[config.mk]
export PLATFORM = asap7
export DESIGN_NAME = ga_crossover_mutate
export DESIGN_NICKNAME = d
export VERILOG_FILES = /design/src/rtl/my_pkg.sv /design/src/rtl/ga_crossover_mutate.sv
export SDC_FILE = /design/constraint.sdc
export NUM_CORES = 1
export LEC_CHECK = 0
export BUFFER_PORTS_ARGS = -buffer_cell BUFx2_ASAP7_75t_R
export CAP_MARGIN = 25
export CORE_UTILIZATION = 40
export CORNER = BC
export DETAILED_ROUTE_END_ITERATION = 12
export GPL_TIMING_DRIVEN = 1
export RECOVER_POWER = 100
export SETUP_SLACK_MARGIN = 2.0
export SYNTH_ARGS = -nofsm -noshare
export SYNTH_HDL_FRONTEND = slang
export SYNTH_SLANG_ARGS = --single-unit
[constraint.sdc]
# times in ps, capacitances in fF
create_clock -name CLK -period 650 [get_ports CLK]
set_input_delay 32.5 -clock CLK [delete_from_list [all_inputs] [get_ports CLK]]
set_output_delay 32.5 -clock CLK [all_outputs]
set_load 0.5 [all_outputs]
[src/rtl/my_pkg.sv]
// my_pkg: shared state encoding, random-word field layout and modulo helper for the GA crossover stage.
package my_pkg;
   typedef enum logic [2:0] {LOAD, COPY, FILL, MUTATE, OUT} xo_states_e;
   localparam int RAND_W = 40;
   localparam int C1_LSB = 0;
   localparam int C2_LSB = 8;
   localparam int CH_LSB = 16;
   localparam int M1_LSB = 24;
   localparam int M2_LSB = 32;
   function automatic logic [7:0] mod_n(input logic [7:0] field, input int n);
      return 8'(32'(field) % n);
   endfunction
endpackage

[src/rtl/ga_crossover_mutate.sv]
// ga_crossover_mutate: OX1 crossover of two parent routes plus optional swap mutation, child streamed out.
module ga_crossover_mutate
   import my_pkg::*;
#(
   parameter int NUM_CITIES = 10,
   parameter int GENE_W     = 8,
   parameter int MUT_THRESH = 26
) (
   input  logic              CLK,
   input  logic              RESET,
   input  logic              par_valid,
   output logic              par_ready,
   input  logic [GENE_W-1:0] par_a_gene,
   input  logic [GENE_W-1:0] par_b_gene,
   input  logic [RAND_W-1:0] rand_in,
   output logic              child_valid,
   input  logic              child_ready,
   output logic [GENE_W-1:0] child_gene,
   output logic              child_last,
   output logic              mutated,
   output logic              busy
);
   localparam int PW = $clog2(NUM_CITIES);
   localparam logic [PW-1:0] LAST = PW'(NUM_CITIES - 1);
   logic [GENE_W-1:0] r_a [NUM_CITIES];
   logic [GENE_W-1:0] r_b [NUM_CITIES];
   logic [GENE_W-1:0] r_child [NUM_CITIES];
   logic [NUM_CITIES-1:0] r_used;
   xo_states_e r_state, w_nxt;
   logic [PW-1:0] r_k, r_q, r_p, r_hi, r_s, r_w, r_cnt, r_m1, r_m2;
   logic r_mut_en, r_mut;
   logic [PW-1:0] w_c1, w_c2, w_lo, w_hi, w_start;
   logic [GENE_W-1:0] w_cp_gene, w_fill_gene;
   logic w_ld, w_cp_ok, w_fill_wr, w_out_hs;
   function automatic logic [PW-1:0] inc(input logic [PW-1:0] v);
      return (v == LAST) ? '0 : v + 1'b1;
   endfunction
   assign w_c1 = PW'(mod_n(rand_in[C1_LSB +: 8], NUM_CITIES));
   assign w_c2 = PW'(mod_n(rand_in[C2_LSB +: 8], NUM_CITIES));
   assign w_lo = (w_c1 < w_c2) ? w_c1 : w_c2;
   assign w_hi = (w_c1 < w_c2) ? w_c2 : w_c1;
   assign w_start = inc(r_hi);
   assign w_cp_gene = r_a[r_p];
   assign w_fill_gene = r_b[r_s];
   // genes outside 0..N-1 (malformed parents) are never marked used, so the FSM still completes
   assign w_cp_ok = (r_state == COPY) && (32'(w_cp_gene) < NUM_CITIES);
   assign w_fill_wr = (r_state == FILL) && (32'(w_fill_gene) < NUM_CITIES) && !r_used[w_fill_gene[PW-1:0]];
   assign w_ld = par_valid && par_ready;
   assign w_out_hs = child_valid && child_ready;
   always_comb begin
      w_nxt = r_state;
      par_ready = RESET && (r_state == LOAD);
      child_valid = (r_state == OUT);
      child_gene = child_valid ? r_child[r_q] : '0;
      child_last = child_valid && (r_q == LAST);
      mutated = r_mut;
      busy = (r_state != LOAD);
      case (r_state)
         LOAD:    if (par_valid && r_k == LAST) w_nxt = COPY;
         COPY:    if (r_p == r_hi) w_nxt = FILL;
         FILL:    if (r_cnt == LAST) w_nxt = MUTATE;
         MUTATE:  w_nxt = OUT;
         OUT:     if (child_ready && r_q == LAST) w_nxt = LOAD;
         default: w_nxt = LOAD;
      endcase
   end
   always_ff @(posedge CLK or negedge RESET) begin
      if (!RESET) begin
         r_state <= LOAD;
         r_used <= '0;
         r_k <= '0;
         r_q <= '0;
         r_p <= '0;
         r_hi <= '0;
         r_s <= '0;
         r_w <= '0;
         r_cnt <= '0;
         r_m1 <= '0;
         r_m2 <= '0;
         r_mut_en <= 1'b0;
         r_mut <= 1'b0;
      end else begin
         r_state <= w_nxt;
         case (r_state)
            LOAD: if (w_ld) begin
               r_k <= inc(r_k);
               if (r_k == LAST) begin
                  r_p <= w_lo;
                  r_hi <= w_hi;
                  r_m1 <= PW'(mod_n(rand_in[M1_LSB +: 8], NUM_CITIES));
                  r_m2 <= PW'(mod_n(rand_in[M2_LSB +: 8], NUM_CITIES));
                  r_mut_en <= 32'(rand_in[CH_LSB +: 8]) < MUT_THRESH;
               end
            end
            COPY: begin
               if (w_cp_ok) r_used[w_cp_gene[PW-1:0]] <= 1'b1;
               r_p <= r_p + 1'b1;
               r_s <= w_start;
               r_w <= w_start;
               r_cnt <= '0;
            end
            FILL: begin
               if (w_fill_wr) begin
                  r_used[w_fill_gene[PW-1:0]] <= 1'b1;
                  r_w <= inc(r_w);
               end
               r_s <= inc(r_s);
               r_cnt <= r_cnt + 1'b1;
            end
            MUTATE: r_mut <= r_mut_en;
            OUT: if (w_out_hs) begin
               r_q <= inc(r_q);
               if (r_q == LAST) begin
                  r_used <= '0;
                  r_k <= '0;
                  r_mut <= 1'b0;
               end
            end
            default: ;
         endcase
      end
   end
   // route storage needs no reset: it is always fully rewritten before being read
   always_ff @(posedge CLK) begin
      if (w_ld) begin
         r_a[r_k] <= par_a_gene;
         r_b[r_k] <= par_b_gene;
      end
      if (r_state == COPY) r_child[r_p] <= w_cp_gene;
      if (w_fill_wr) r_child[r_w] <= w_fill_gene;
      if (r_state == MUTATE && r_mut_en) begin
         r_child[r_m1] <= r_child[r_m2];
         r_child[r_m2] <= r_child[r_m1];
      end
   end
endmodule

# After elaboration in Yosys (flattened, before gate mapping)
# Memories as Yosys holds them, arrays and structs flattened.
# Cells that the tools add are included.
[classes] addsub=7 div_mod_pow=4 n_lt_le_gt_ge=8 n_eq_ne=21 muxes=52 bitwise=2 reduce_logical=30
[ops] operator="$mod A8 B4 Y32 const B" count=4
[ops] operator="$mux W4" count=15
[ops] operator="$mux W10" count=4
[ops] operator="$pmux W4 S2" count=5
[ops] operator="$pmux W10 S3" count=1
[ops] operator="$add A4 B1 Y4 const B" count=7
[ops] operator="$eq A4 B4 Y1 const B" count=6
[ops] operator="$mux W8" count=3
[ops] operator="$or A10 B10 Y10" count=2
[ops] operator="$lt A8 B4 Y1 const B" count=2
[ops] operator="$reduce_or A8 Y1" count=2
[ops] operator="$mux W1" count=15
[ops] operator="$pmux W3 S5" count=1
[ops] operator="$logic_and A1 B1 Y1" count=12
[ops] operator="$mux W3" count=4
[ops] operator="$ne A2 B1 Y1 const B" count=6
[ops] operator="$lt A4 B5 Y1 const B" count=2
[ops] operator="$reduce_and A3 Y1" count=3
[ops] operator="$demux W1 S4" count=2
[ops] operator="$ge A4 B1 Y1 const B" count=2
[ops] operator="$lt A8 B5 Y1 const B" count=1
[ops] operator="$ne A2 B2 Y1 const B" count=4
[ops] operator="$reduce_and A4 Y1" count=2
[ops] operator="$reduce_bool A2 Y1" count=4
[ops] operator="12 further kinds" count=15
[totals] reg_bits=51 ramBits=240 in_bits=60 output_inout_bits=13 wordCells=140 memories=3
[memory_table] name="r_a" depth=10 word_bits=8 read_ports=1 rd_clocked_by_memory_dff=0 write_ports=1 line_no="ga_crossover_mutate.sv:25" rtl="logic [GENE_W-1:0] r_a [NUM_CITIES];"
[memory_table] name="r_b" depth=10 word_bits=8 read_ports=1 rd_clocked_by_memory_dff=0 write_ports=1 line_no="ga_crossover_mutate.sv:26" rtl="logic [GENE_W-1:0] r_b [NUM_CITIES];"
[memory_table] name="r_child" depth=10 word_bits=8 read_ports=3 rd_clocked_by_memory_dff=0 write_ports=2 line_no="ga_crossover_mutate.sv:27" rtl="logic [GENE_W-1:0] r_child [NUM_CITIES];"

# Depth between registers and ports, before layout
# Gate-level depths: netlist of the first run.
# An unclocked memory read counts as a cell.
[logic_depth] word_depth=10 depth_mapped=16 ltp_nobuf=11

# Least setup slack after synthesis of the first run
# No wires, ideal clock.
[synth_path] kind="register -> register" startpoint="register r_s[0]" endpoint="memory r_child[4][3]" setup_time_ps=10.1 arrival_ps=389.3 required_ps=639.9 path_slack_ps=250.6 stages_incl_launch_ff=17 n_path_buf=5 period_less_slack_ps=399.4 path_cell_list="DFFASRHQNx1 > BUFx6f > AND2x2 > AO21x1 > AO221x1 > OAI21x1 > BUFx3 > AOI221x1 > OR4x1 > BUFx2 > AND3x2 > AO221x1 > BUFx3 > OR4x1 > BUFx6f > OR3x1 > OA211x2"
[synth_rtl] item="start, declared" line_no="ga_crossover_mutate.sv:30" rtl="logic [PW-1:0] r_k, r_q, r_p, r_hi, r_s, r_w, r_cnt, r_m1, r_m2;"
[synth_rtl] item="start signal, assigned" line_no="ga_crossover_mutate.sv:98" rtl="r_s <= w_start;"
[synth_rtl] item="start signal, assigned" line_no="ga_crossover_mutate.sv:107" rtl="r_s <= inc(r_s);"
[synth_rtl] item="end, declared" line_no="ga_crossover_mutate.sv:27"

==> load_flow_metrics.sql, run 1 <==
INSERT INTO impl_metrics (metric_group, metric, value, unit) VALUES
('routing', 'm4RoutedLength', '662', 'um'),
('yosys', 'synthDistinctLibCells', '45', ''),
('finish', 'n_antenna_cell', '0', ''),
('finish', 'number_of_nets_in_the_final_layout', '2426', ''),
('yosys', 'synth.cells.most_frequent', 'NAND2x1_ASAP7_75t_R (281), DFFHQNx1_ASAP7_75t_R (240), OA211x2_ASAP7_75t_R (195), AO21x1_ASAP7_75t_R (193), BUFx2_ASAP7_75t_R (184)', ''),
('outcome', 'status', 'completed', ''),
('yosys', 'synth-async-reset-ratio', '17.5', '%'),
('yosys', 'synth-seq-area-share', '31.4', '%'),
('die', 'initial_utilization', '40.3', '%'),
('sta', 'slew_viol_final', '0', ''),
('yosys', 'synth.ff_latch_count', '291', ''),
('global_routing', 'grt_max_degree', '80', ''),
('yosys', 'synth_area_leader_cell', 'DFFHQNx1_ASAP7_75t_R', ''),
('run', 'max_cap_violations', '0', ''),
('routing', 'detail_route.drc_violations', '0', ''),
('critical_path', 'worst_setup_path_start_kind', 'flip-flop', ''),
('global_routing', 'first_pass_grt_wire_length', '10800', 'um'),
('sta', 'setup-violations-final', '0', ''),
('sta', 'finalClockSkew', '8.97', 'ps'),
('sta', 'maxSlewHeadroom', '6.20', '%'),
('critical_path', 'worst-endpoint-required', '706', 'ps'),
('global_routing', 'first_global_vias', '19427', ''),
('clocking', 'clk_root_buffer_cell', 'BUFx8_ASAP7_75t_R', ''),
('critical_path', 'endpoint_kind', 'flip-flop', ''),
('sta', 'timing.hold.ws', '2.81', 'ps'),
('sta', 'fmaxAchievable', '1840', 'MHz'),
('yosys', 'synthMostInstantiatedCell', 'NAND2x1_ASAP7_75t_R', ''),
('placement', 'placement.io_buffers', '71', ''),
('routing', 'viasPerCell', '8.44', ''),
('routing', 'wire_per_inst', '2.77', 'um'),
('clocking', 'cts-htree-levels', '1', ''),
('routing', 'vias', '22131', ''),
('critical_path', 'critical_path.top_delay_family', 'simple AND/OR/NAND/NOR gates', ''),
('power_and_ir_drop', 'seqPwrFrac', '33.1', '%'),
('sta', 'setup_total_negative_slack', '0', 'ps'),
('routing', 'dr.pass1.iters', '4', ''),
('clocking', 'clock_latency_on_the_worst_skew_pair', '70', 'ps'),
('critical_path', 'timing.critical_path.mode_cell', 'AO221x1_ASAP7_75t_R', ''),
('sta', 'fin_crit_sh', '83.6', '%'),
('finish', 'num-fill-cells', '3563', ''),
('routing', 'm3_wirelength', '3620', 'um'),
('power_and_ir_drop', 'combinationalPowerShare', '53.8', '%'),
('die', 'die_y', '28.7', 'um'),
('die', 'ioPinCount', '73', ''),
('sta', 'rsz0062_at_grt', 'no', ''),
('clocking', 'tritoncts_clock_tree', 'done', ''),
('finish', 'layout-area-overhead-vs-synth', '4.66', '%'),
('yosys', 'postSynthAreaPerCell', '0.121', 'um2'),
('finish', 'multiInputGateArea', '172', 'um2'),
('clocking', 'clockBufferDepth', '3', ''),
('power_and_ir_drop', 'netSwitchingFraction', '40.9', '%'),
('critical_path', 'worstSetupPathType', 'flip-flop to flip-flop', ''),
('placement', 'place.gp.congestion', '0.596', ''),
('global_routing', 'grt_use_total', '10.2', '%'),
('routing', 'drt-m2-wl', '2800', 'um'),
('critical_path', 'critPathBufInv', '1', ''),
('power_and_ir_drop', 'total_power_density_per_cell_area', '15100', 'nW/um2'),
('min_path', 'min_path_type', 'input port to flip-flop', ''),
('power_and_ir_drop', 'power_switching', '1.84', 'mW'),
('power_and_ir_drop', 'clkPwrFrac', '13.0', '%'),
('sta', 'tightest_slew', '300', 'ps'),
('global_routing', 'overflow', '0', ''),
('critical_path', 'critPathSlowestCell', 'DFFASRHQNx1_ASAP7_75t_R', ''),
('clocking', 'cts_sinks', '291', ''),
('yosys', 'top_cells_by_area_synth', 'DFFHQNx1_ASAP7_75t_R (25%), NAND2x1_ASAP7_75t_R (8.7%), OA211x2_ASAP7_75t_R (8.0%)', ''),
('placement', 'post-dp-hpwl', '4980', 'um'),
('finish', 'area.sequential', '89.3', 'um2'),
('yosys', 'ys_dominant_reg_cell', 'DFFHQNx1_ASAP7_75t_R', ''),
('power_and_ir_drop', 'cellLeakagePower', '187', 'nW'),
('sta', 'timing_hold_violations_final', '0', ''),
('die', 'die_w', '28.7', 'um');
[logic make-up (layout without fill, tap and decap cells)]
group / Yosys count / after routing / share of synthesized area, %
flops: 291 / 291 / 31.4
xor+xnor: 25 / 25 / 1.41
compound gates: 770 / 770 / 31.2
simple gates: 877 / 877 / 27.8
fa+ha+maj: 1 / 1 / 0.0462
buf+inv: 381 / 362 / 8.06
other cells: 1 / 51 / 0.0154
[cell usage in the layout, fill, tap and decap left out, types with 17 or more instances in the layout]
cell type | synthesis | final
TIEHIx1_ASAP7_75t_R | 1 | 51
NAND2x1_ASAP7_75t_R | 281 | 281
DFFHQNx1_ASAP7_75t_R | 240 | 240
BUFx2_ASAP7_75t_R | 184 | 143
OA21x2_ASAP7_75t_R | 180 | 180
XNOR2x2_ASAP7_75t_R | 17 | 17
NOR2x1_ASAP7_75t_R | 81 | 81
OR4x1_ASAP7_75t_R | 29 | 29
AND4x1_ASAP7_75t_R | 28 | 28
AOI211x1_ASAP7_75t_R | 27 | 27
OAI21x1_ASAP7_75t_R | 35 | 35
AND3x1_ASAP7_75t_R | 142 | 143
OA211x2_ASAP7_75t_R | 195 | 195
INVx1_ASAP7_75t_R | 182 | 183
DFFASRHQNx1_ASAP7_75t_R | 51 | 51
AO221x1_ASAP7_75t_R | 34 | 35
AND2x2_ASAP7_75t_R | 101 | 101
AOI221x1_ASAP7_75t_R | 17 | 17
OR3x1_ASAP7_75t_R | 159 | 159
AOI21x1_ASAP7_75t_R | 21 | 21
AO21x1_ASAP7_75t_R | 193 | 193
OR2x2_ASAP7_75t_R | 23 | 23
[flip-flops by register name, indices dropped and copies added, names as in the netlist]
signal,flops
r_k,4
r_m2,4
r_a,80
r_w,4
r_child,80
r_cnt,4
r_state,3
r_b,80
r_mut_en,1
r_q,4
r_used,10
mutated,1
r_hi,4
r_m1,4
r_p,4
r_s,4
[worst reg2reg max path, stage delays in order (launching register included)]
cell and delay [ps]:
DFFASRHQNx1_ASAP7_75t_R 75, INVx1_ASAP7_75t_R 46, AND2x2_ASAP7_75t_R 37, AO221x1_ASAP7_75t_R 36, OAI21x1_ASAP7_75t_R 43, AOI211x1_ASAP7_75t_R 34
OR5x1_ASAP7_75t_R 54, AND3x1_ASAP7_75t_R 33, AO221x1_ASAP7_75t_R 47, OR4x1_ASAP7_75t_R 73, NAND3x1_ASAP7_75t_R 33, OA211x2_ASAP7_75t_R 22
[power by group through the flow]
stage          logic [mW]  clock network (mW)  registers, mW
2_1_floorplan        2.23                   0           1.38
3_3_place_gp         2.35                   0           1.51
3_5_place_dp         2.37                   0           1.51
4_1_cts              2.39               0.588           1.49
5_1_grt              2.50               0.607           1.51
6_report             2.42               0.584           1.49
[metal layers]
layer / GRT usage, % / share of wire, %
M6: 0 / 0.014
M5: 1.71 / 2.5
M4: 1.86 / 9.1
M2: 24.3 / 39
M7: 0 / 0
M3: 21.5 / 50
[path summary, 6_finish.rpt]
check	slack (ps)	endpoint	start	depth (start not counted)
min in group asynchronous	10	r_q[0]$_DFFE_PN0P_	RESET	3
worst min register to register	43	r_child[7][7]$_DFFE_PP_	r_child[7][7]$_DFFE_PP_	1
worst min-delay path	3	r_a[1][7]$_DFFE_PP_	par_a_gene[7]	3
worst max-delay path	106	r_child[6][4]$_DFFE_PP_	r_s[1]$_DFFE_PN0P_	11
max in group asynchronous	566	r_p[1]$_DFFE_PN0P_	RESET	3
worst max register to register	106	r_child[6][4]$_DFFE_PP_	r_s[1]$_DFFE_PN0P_	11
[metrics by stage]
step	util, %	instances	area, um2	worst slack (ps)	power (mW)
after floorplan	-	2396	286	251	3.62
after global placement	40.4	2524	285	149	3.86
after detailed placement	40.7	2532	287	146	3.88
after CTS	42.4	2622	299	148	4.46
after global routing	42.2	2623	297	96.2	4.61
final	42.2	2623	297	106	4.49
[cell type report]
type | instances | share of cell area (%)
Sequential cell | 291 | 30.0
Multi-Input combinational cell | 1673 | 57.8
Tap cell | 246 | 2.41
Tie cell | 51 | 0.750
Clock buffer | 25 | 2.44
Inverter | 184 | 2.71
Clock inverter | 5 | 0.172
Timing Repair Buffer | 148 | 3.69
No activity file was read; power rests on OpenSTA's default activity.
==> run 2: changes to the inputs <==
--- a/config.mk
+++ b/config.mk
@@ -5,6 +5,7 @@
 export SDC_FILE = /design/constraint.sdc
 export NUM_CORES = 1
 export LEC_CHECK = 0
+export ABC_AREA = 1
 export BUFFER_PORTS_ARGS = -buffer_cell BUFx2_ASAP7_75t_R
 export CAP_MARGIN = 25
 export CORE_UTILIZATION = 40
==> constraint.sdc (replaced) <==
# times in ps, capacitances in fF
create_clock -name CLK -period 460 [get_ports CLK]
set_input_delay 23 -clock CLK [delete_from_list [all_inputs] [get_ports CLK]]
set_output_delay 23 -clock CLK [all_outputs]
set_load 0.5 [all_outputs]
==> load_flow_metrics.sql, run 2 <==
INSERT INTO impl_metrics (metric_group, metric, value, unit) VALUES
('routing', 'm4RoutedLength', '514', 'um'),
('routing', 'vias', '20862', ''),
('power_and_ir_drop', 'p_total', '5.92', 'mW'),
('yosys', 'postSynthAreaPerCell', '0.115', 'um2'),
('yosys', 'synthDistinctLibCells', '39', ''),
('yosys', 'ys_dominant_reg_cell', 'DFFHQNx1_ASAP7_75t_R', ''),
('global_routing', 'first_pass_grt_wire_length', '9990', 'um'),
('finish', 'finished_core_util', '43.7', '%'),
('placement', 'place.gp.congestion', '0.602', ''),
('critical_path', 'worstSetupPathType', 'flip-flop to flip-flop', ''),
('yosys', 'synth.cells.most_frequent', 'NAND2x1_ASAP7_75t_R (415), AO21x1_ASAP7_75t_R (351), INVx1_ASAP7_75t_R (299), OA21x2_ASAP7_75t_R (262), DFFHQNx1_ASAP7_75t_R (240)', ''),
('sta', 'fmaxAchievable', '2260', 'MHz'),
('yosys', 'synthCells', '2423', ''),
('clocking', 'cts-htree-levels', '1', ''),
('clocking', 'tritoncts_clock_tree', 'done', ''),
('yosys', 'top_cells_by_area_synth', 'DFFHQNx1_ASAP7_75t_R (25%), NAND2x1_ASAP7_75t_R (13%), AO21x1_ASAP7_75t_R (11%)', ''),
('finish', 'number_of_nets_in_the_final_layout', '2632', ''),
('yosys', 'synth_area_leader_cell', 'DFFHQNx1_ASAP7_75t_R', ''),
('placement', 'place_inst', '2688', ''),
('clocking', 'cts.clk_slew.worst_paths', '16', 'ps'),
('sta', 'setup_total_negative_slack', '0', 'ps'),
('routing', 'wire_per_inst', '2.33', 'um'),
('routing', 'detail_route.drc_violations', '0', ''),
('yosys', 'synth_area', '279', 'um2'),
('power_and_ir_drop', 'peak_ir_drop_on_the_vdd_network', '5.07', 'mV'),
('sta', 'timing.hold.ws', '3.84', 'ps'),
('routing', 'drt-total-wl', '6590', 'um'),
('sta', 'slew_viol_final', '0', ''),
('die', 'ioPinCount', '73', ''),
('routing', 'detailedRoute.firstIterationViolations', '389', ''),
('clocking', 'tritoncts.num_buffers', '19', ''),
('die', 'die-area', '808', 'um2'),
('finish', 'leading_cell_type_in_the_layout_fill_and_taps_excluded', 'NAND2x1_ASAP7_75t_R', ''),
('power_and_ir_drop', 'cellLeakagePower', '192', 'nW'),
('routing', 'm3_wirelength', '3190', 'um'),
('sta', 'tightest_slew', '195', 'ps'),
('finish', 'largest_registers_ranked_by_flip_flop_count', 'r_a: 80 flops, r_b: 80 flops, r_child: 80 flops', ''),
('finish', 'finalInstanceArea', '302', 'um2'),
('placement', 'post_dp_cell_area', '288', 'um2'),
('min_path', 'min_path_type', 'input port to flip-flop', ''),
('sta', 'fin_crit_sh', '96.4', '%'),
('finish', 'n_antenna_cell', '0', ''),
('yosys', 'synth.ff_latch_count', '291', ''),
('yosys', 'synth-async-reset-ratio', '17.5', '%'),
('sta', 'timing_hold_violations_final', '0', ''),
('routing', 'final_antenna_net_count', '0', ''),
('critical_path', 'timing.critical_path.arrival', '498', 'ps'),
('die', 'initial_utilization', '40.4', '%'),
('global_routing', 'first_global_vias', '18539', ''),
('routing', 'drt-m2-wl', '2750', 'um'),
('clocking', 'clk_root_buffer_cell', 'BUFx8_ASAP7_75t_R', ''),
('sta', 'maxSlewHeadroom', '39.1', '%'),
('finish', 'num-fill-cells', '3580', ''),
('yosys', 'synth_top_cell_area_share', '25.0', '%'),
('sta', 'setup_slack', '16.7', 'ps'),
('outcome', 'status', 'completed', ''),
('global_routing', 'overflow', '0', ''),
('finish', 'layout_cell_share_with_drive_strength_beyond_1', '26.8', '%'),
('die', 'die_y', '28.4', 'um'),
('sta', 'fin_crit', '443', 'ps'),
('die', 'row_count', '97', ''),
('routing', 'dr.pass1.iters', '4', ''),
('global_routing', 'grt_use_total', '9.63', '%'),
('critical_path', 'timing.critical_path.fanout_max', '16', ''),
('placement', 'placement.setup.worst_slack', '0.703', 'ps'),
('placement', 'post-dp-hpwl', '4770', 'um'),
('yosys', 'synth-seq-area-share', '32.0', '%'),
('sta', 'setup-violations-final', '0', ''),
('routing', 'viasPerCell', '7.38', ''),
('finish', 'layout.cells.most_common_list', 'NAND2x1_ASAP7_75t_R (415), AO21x1_ASAP7_75t_R (351), INVx1_ASAP7_75t_R (300), OA21x2_ASAP7_75t_R (262), DFFHQNx1_ASAP7_75t_R (240)', ''),
('critical_path', 'endpoint_kind', 'flip-flop', ''),
('finish', 'layout-area-overhead-vs-synth', '8.22', '%'),
('critical_path', 'worst_setup_path_start_kind', 'flip-flop', ''),
('clocking', 'cts_sinks', '291', ''),
('die', 'die_w', '28.4', 'um'),
('clocking', 'clock_latency_on_the_worst_skew_pair', '72', 'ps'),
('clocking', 'clockBufferDepth', '3', ''),
('yosys', 'yosysWarnings', '1', ''),
('power_and_ir_drop', 'total_power_density_per_cell_area', '19600', 'nW/um2'),
('sta', 'rsz0062_at_grt', 'no', ''),
('global_routing', 'grt_max_degree', '52', ''),
('finish', 'stdcell_count', '2828', ''),
('sta', 'finalClockSkew', '9.28', 'ps'),
('yosys', 'synthMostInstantiatedCell', 'NAND2x1_ASAP7_75t_R', ''),
('die', 'placeableCoreArea', '692', 'um2'),
('critical_path', 'worst-endpoint-required', '515', 'ps'),
('clocking', 'cts_repair_resize_count', '0', ''),
('run', 'max_cap_violations', '0', ''),
('placement', 'placement.io_buffers', '71', '');
==> run 2: cell count changes in the layout (fill, tap and decap cells not counted), moves of 21 or more <==
| cell | previous run | this run |
|---|---|---|
| AOI211x1_ASAP7_75t_R | 27 | 5 |
| OR3x1_ASAP7_75t_R | 159 | 1 |
| NAND2x1_ASAP7_75t_R | 281 | 415 |
| BUFx2_ASAP7_75t_R | 143 | 193 |
| OAI21x1_ASAP7_75t_R | 35 | 93 |
| XOR2x2_ASAP7_75t_R | 8 | 29 |
| AOI21x1_ASAP7_75t_R | 21 | 72 |
| OA21x2_ASAP7_75t_R | 180 | 262 |
| AND3x1_ASAP7_75t_R | 143 | 40 |
| NOR2x1_ASAP7_75t_R | 81 | 149 |
| AO21x1_ASAP7_75t_R | 193 | 351 |
| OR4x1_ASAP7_75t_R | 29 | 4 |
| OA211x2_ASAP7_75t_R | 195 | 17 |
| INVx1_ASAP7_75t_R | 183 | 300 |
==> run 2: final timing paths <==
check	end	startpoint	depth (start not counted)	slack (ps)
worst max-delay path	r_child[9][3]$_DFFE_PP_	r_s[0]$_DFFE_PN0P_	21	17
worst max register to register	r_child[9][3]$_DFFE_PP_	r_s[0]$_DFFE_PN0P_	21	17
worst min-delay path	r_q[2]$_DFFE_PN0P_	child_ready	4	4
worst min register to register	r_child[9][2]$_DFFE_PP_	r_child[9][2]$_DFFE_PP_	1	36
max in group asynchronous	r_m1[3]$_DFFE_PN0P_	RESET	4	387
min in group asynchronous	r_s[1]$_DFFE_PN0P_	RESET	4	25
==> run 2: cell type report <==
type | instances | area [um2] | share of cell area [%]
repair buffers | 218 | 16.8 | 5.56
inverters | 305 | 13.5 | 4.46
well taps | 243 | 7.09 | 2.34
clock inverters | 6 | 1.11 | 0.366
flip-flops and latches | 291 | 89.3 | 29.5
tie cells | 51 | 2.23 | 0.738
clock buffers | 28 | 6.44 | 2.13
multi-input cells | 1686 | 166 | 54.9
==> run 2: cell families after synthesis <==
family                 synth area share, %
AO/OA/AOI/OAI                         32.6
AND/OR/NAND/NOR                       24.9
buffers and inverters                 8.64
flip-flops                            32.0
XOR/XNOR                              1.84
other                               0.0156
==> run 2: where the power goes <==
group	total, mW	internal (mW)	switching [mW]
combinational	3.28	1.48	1.79
sequential	1.87	1.58	0.287
clock	0.768	0.395	0.373
==> run 2: worst max-delay path, cell delays in order (launching register included) <==
cell	delay [ps]
DFFASRHQNx1_ASAP7_75t_R	58
INVx5_ASAP7_75t_R	18
NOR2x2_ASAP7_75t_R	20
INVx2_ASAP7_75t_R	14
OA21x2_ASAP7_75t_R	18
OA211x2_ASAP7_75t_R	28
OAI21x1_ASAP7_75t_R	25
NOR2x1_ASAP7_75t_R	25
NAND2x1_ASAP7_75t_R	16
NAND3x1_ASAP7_75t_R	9
OAI21x1_ASAP7_75t_R	11
OAI21x1_ASAP7_75t_R	13
BUFx6f_ASAP7_75t_R	19
BUFx3_ASAP7_75t_R	14
NAND2x1_ASAP7_75t_R	9
AOI21x1_ASAP7_75t_R	21
INVx2_ASAP7_75t_R	12
NAND2x1_ASAP7_75t_R	20
OAI21x1_ASAP7_75t_R	14
BUFx3_ASAP7_75t_R	29
NAND2x1_ASAP7_75t_R	13
OAI21x1_ASAP7_75t_R	7
==> run 2: timing repair <==
| item | 4_1_cts | 5_1_grt |
|---|---|---|
| endpoints found under the hold margin | 234 | 0 |
| hold buffers | 96 | 0 |
| setup endpoints to repair | 2 | 80 |
| pin swaps | 0 | 6 |
| setup buffers | 1 | 9 |
==> run 2: layer usage <==
metal / track usage (%) / share of wire [%] / vias up
M4: 1.84 / 7.8 / 110
M7: 0 / 0 / -
M6: 0 / 0 / 0
M2: 23.7 / 42 / 11537
M5: 1.25 / 2.0 / 0
M3: 19.9 / 48 / 993
M1: - / - / 8222
==> run 3: changes to the inputs <==
==> constraint.sdc (replaced) <==
# times in ps, capacitances in fF
create_clock -name CLK -period 460 [get_ports CLK]
set_input_delay 0 -clock CLK [delete_from_list [all_inputs] [get_ports CLK]]
set_output_delay 0 -clock CLK [all_outputs]
set_load 0.5 [all_outputs]
==> load_flow_metrics.sql, run 3 (synthesis gave the netlist of run 2 again) <==
INSERT INTO impl_metrics (metric_group, metric, value, unit) VALUES
('critical_path', 'timing.critical_path.arrival', '496', 'ps'),
('sta', 'rsz0062_at_grt', 'no', ''),
('critical_path', 'worst-endpoint-required', '514', 'ps'),
('critical_path', 'r2r-end', 'r_child[9][2]$_DFFE_PP_', ''),
('critical_path', 'timing.critical_path.fanout_max', '16', ''),
('finish', 'number_of_nets_in_the_final_layout', '2699', ''),
('die', 'die_y', '28.4', 'um'),
('placement', 'place.gp.congestion', '0.598', ''),
('clocking', 'tritoncts.num_buffers', '19', ''),
('min_path', 'hold_path_startpoint', 'child_ready', ''),
('die', 'placeableCoreArea', '692', 'um2'),
('power_and_ir_drop', 'cellLeakagePower', '194', 'nW'),
('finish', 'layout-area-overhead-vs-synth', '9.80', '%'),
('power_and_ir_drop', 'peak_ir_drop_on_the_vdd_network', '6.14', 'mV'),
('routing', 'final_antenna_net_count', '0', ''),
('critical_path', 'r2r.worst_path.cells', '23', ''),
('finish', 'leading_cell_type_in_the_layout_fill_and_taps_excluded', 'NAND2x1_ASAP7_75t_R', ''),
('placement', 'placement.io_buffers', '71', ''),
('min_path', 'min_path_type', 'input port to flip-flop', ''),
('sta', 'fin_crit_sh', '96.3', '%'),
('sta', 'maxSlewHeadroom', '42.1', '%'),
('power_and_ir_drop', 'total_power_density_per_cell_area', '19400', 'nW/um2'),
('clocking', 'cts_sinks', '291', ''),
('finish', 'stdcell_count', '2894', ''),
('placement', 'place_inst', '2683', ''),
('outcome', 'status', 'completed', ''),
('min_path', 'min_delay_path_depth', '6', ''),
('sta', 'slew_viol_final', '0', ''),
('sta', 'setup_total_negative_slack', '0', 'ps'),
('critical_path', 'worst-r2r-setup-slack', '17', 'ps'),
('finish', 'n_antenna_cell', '0', ''),
('critical_path', 'endpoint_kind', 'flip-flop', ''),
('placement', 'post-dp-hpwl', '4840', 'um'),
('routing', 'drt-total-wl', '6660', 'um'),
('finish', 'finished_core_util', '44.4', '%'),
('routing', 'dr.pass1.iters', '4', ''),
('clocking', 'clockBufferDepth', '3', ''),
('sta', 'setup-violations-final', '0', ''),
('clocking', 'clock_latency_on_the_worst_skew_pair', '71', 'ps'),
('sta', 'fmaxAchievable', '2260', 'MHz'),
('global_routing', 'first_global_vias', '18834', ''),
('routing', 'viasPerCell', '7.34', ''),
('global_routing', 'grt_use_total', '9.79', '%'),
('clocking', 'cts-htree-levels', '1', ''),
('global_routing', 'overflow', '0', ''),
('sta', 'finalClockSkew', '7.31', 'ps'),
('critical_path', 'worstSetupPathType', 'flip-flop to flip-flop', ''),
('power_and_ir_drop', 'p_total', '5.96', 'mW'),
('routing', 'wire_per_inst', '2.30', 'um'),
('die', 'ioPinCount', '73', ''),
('sta', 'timing_hold_violations_final', '0', ''),
('critical_path', 'r2r_start', 'r_s[0]$_DFFE_PN0P_', ''),
('routing', 'vias', '21243', ''),
('finish', 'largest_registers_ranked_by_flip_flop_count', 'r_a: 80 flops, r_b: 80 flops, r_child: 80 flops', ''),
('die', 'row_count', '97', ''),
('die', 'die_w', '28.4', 'um'),
('run', 'max_cap_violations', '0', ''),
('clocking', 'cts.clk_slew.worst_paths', '15', 'ps'),
('die', 'die-area', '808', 'um2'),
('global_routing', 'grt_max_degree', '52', ''),
('routing', 'detail_route.drc_violations', '0', ''),
('routing', 'detailedRoute.firstIterationViolations', '401', ''),
('finish', 'layout_cell_share_with_drive_strength_beyond_1', '28.7', '%'),
('clocking', 'clk_root_buffer_cell', 'BUFx8_ASAP7_75t_R', ''),
('die', 'initial_utilization', '40.4', '%'),
('finish', 'layout.cells.most_common_list', 'NAND2x1_ASAP7_75t_R (415), AO21x1_ASAP7_75t_R (351), INVx1_ASAP7_75t_R (299), BUFx2_ASAP7_75t_R (269), OA21x2_ASAP7_75t_R (262)', ''),
('critical_path', 'worst_setup_path_start_kind', 'flip-flop', ''),
('sta', 'tightest_slew', '185', 'ps'),
('sta', 'fin_crit', '443', 'ps'),
('global_routing', 'first_pass_grt_wire_length', '10200', 'um'),
('min_path', 'endpoint_of_the_worst_hold_timing_path', 'r_q[0]$_DFFE_PN0P_', ''),
('clocking', 'tritoncts_clock_tree', 'done', '');
run 3: cell count changes in the layout (fill, tap and decap cells not counted), sizes merged:
cell / before / now
INV: 309 / 312
BUF: 246 / 309
run 3: final cells by class:
type                    count  area (um2)
clock buffers              24        6.07
clock inverters             9        1.49
fillers                  3471         385
inverters                 305        13.5
multi-input cells        1686         166
flip-flops and latches    291        89.3
well taps                 243        7.09
tie cells                  51        2.23
repair buffers            285        21.2
run 3: timing repair:
item | in CTS | in global routing
hold buffers | 172 | 1
endpoints found under the setup margin | 0 | 80
setup buffers | 0 | 5
hold endpoints to repair | 249 | 2
gates resized for setup | 0 | 0
run 3: worst max-delay path by stage:
stage                             from                       to  slack, ps
floorplan           r_s[0]$_DFFE_PN0P_  r_child[5][6]$_DFFE_PP_         60
global placement    r_s[0]$_DFFE_PN0P_  r_child[1][2]$_DFFE_PP_         15
detailed placement  r_s[1]$_DFFE_PN0P_  r_child[1][1]$_DFFE_PP_          8
CTS                 r_s[0]$_DFFE_PN0P_  r_child[1][3]$_DFFE_PP_          7
global route        r_s[0]$_DFFE_PN0P_  r_child[9][2]$_DFFE_PP_          6
finish              r_s[0]$_DFFE_PN0P_  r_child[9][2]$_DFFE_PP_         17
run 3: layer usage:
| metal | wire length [um] | up-vias | GRT usage (%) | part of all wire (%) |
|---|---|---|---|---|
| M7 | 0 | - | 0 | 0 |
| M6 | 0 | 0 | 0 | 0 |
| M5 | 140 | 0 | 1.30 | 2.1 |
| M4 | 517 | 93 | 1.58 | 7.8 |
| M3 | 3290 | 1010 | 20.6 | 49 |
| M2 | 2710 | 11785 | 23.8 | 41 |
| M1 | - | 8355 | - | - |
run 3: metrics by stage:
stage	setup slack (ps)	area, um2	hold WS [ps]
after floorplan	60.3	282	-16.9
after global placement	15.3	286	14.9
after detailed placement	8.00	287	14.9
after CTS	6.98	307	0.364
after global routing	6.24	307	2.42
final	17.2	307	3.26
run 3: where the power goes:
part,switching [mW],internal [mW],total [mW]
registers,0.290,1.58,1.87
clock network,0.389,0.385,0.774
logic,1.81,1.51,3.31
run 3: worst max-delay path, cell delays in order, from the launching register on:
cell and delay [ps]:
DFFASRHQNx1_ASAP7_75t_R 43, BUFx6f_ASAP7_75t_R 18, BUFx3_ASAP7_75t_R 20, AO21x1_ASAP7_75t_R 17, AO21x1_ASAP7_75t_R 15, OA211x2_ASAP7_75t_R 25
INVx1_ASAP7_75t_R 8, AOI21x1_ASAP7_75t_R 15, INVx2_ASAP7_75t_R 17, NOR2x1_ASAP7_75t_R 18, NAND2x1_ASAP7_75t_R 16, NAND3x1_ASAP7_75t_R 9
OAI21x1_ASAP7_75t_R 11, OAI21x1_ASAP7_75t_R 13, BUFx6f_ASAP7_75t_R 18, BUFx2_ASAP7_75t_R 16, NAND2x1_ASAP7_75t_R 9, AOI21x1_ASAP7_75t_R 21
INVx2_ASAP7_75t_R 12, NAND2x1_ASAP7_75t_R 18, OAI21x1_ASAP7_75t_R 14, BUFx2_ASAP7_75t_R 37, NAND2x1_ASAP7_75t_R 14, OAI21x1_ASAP7_75t_R 8
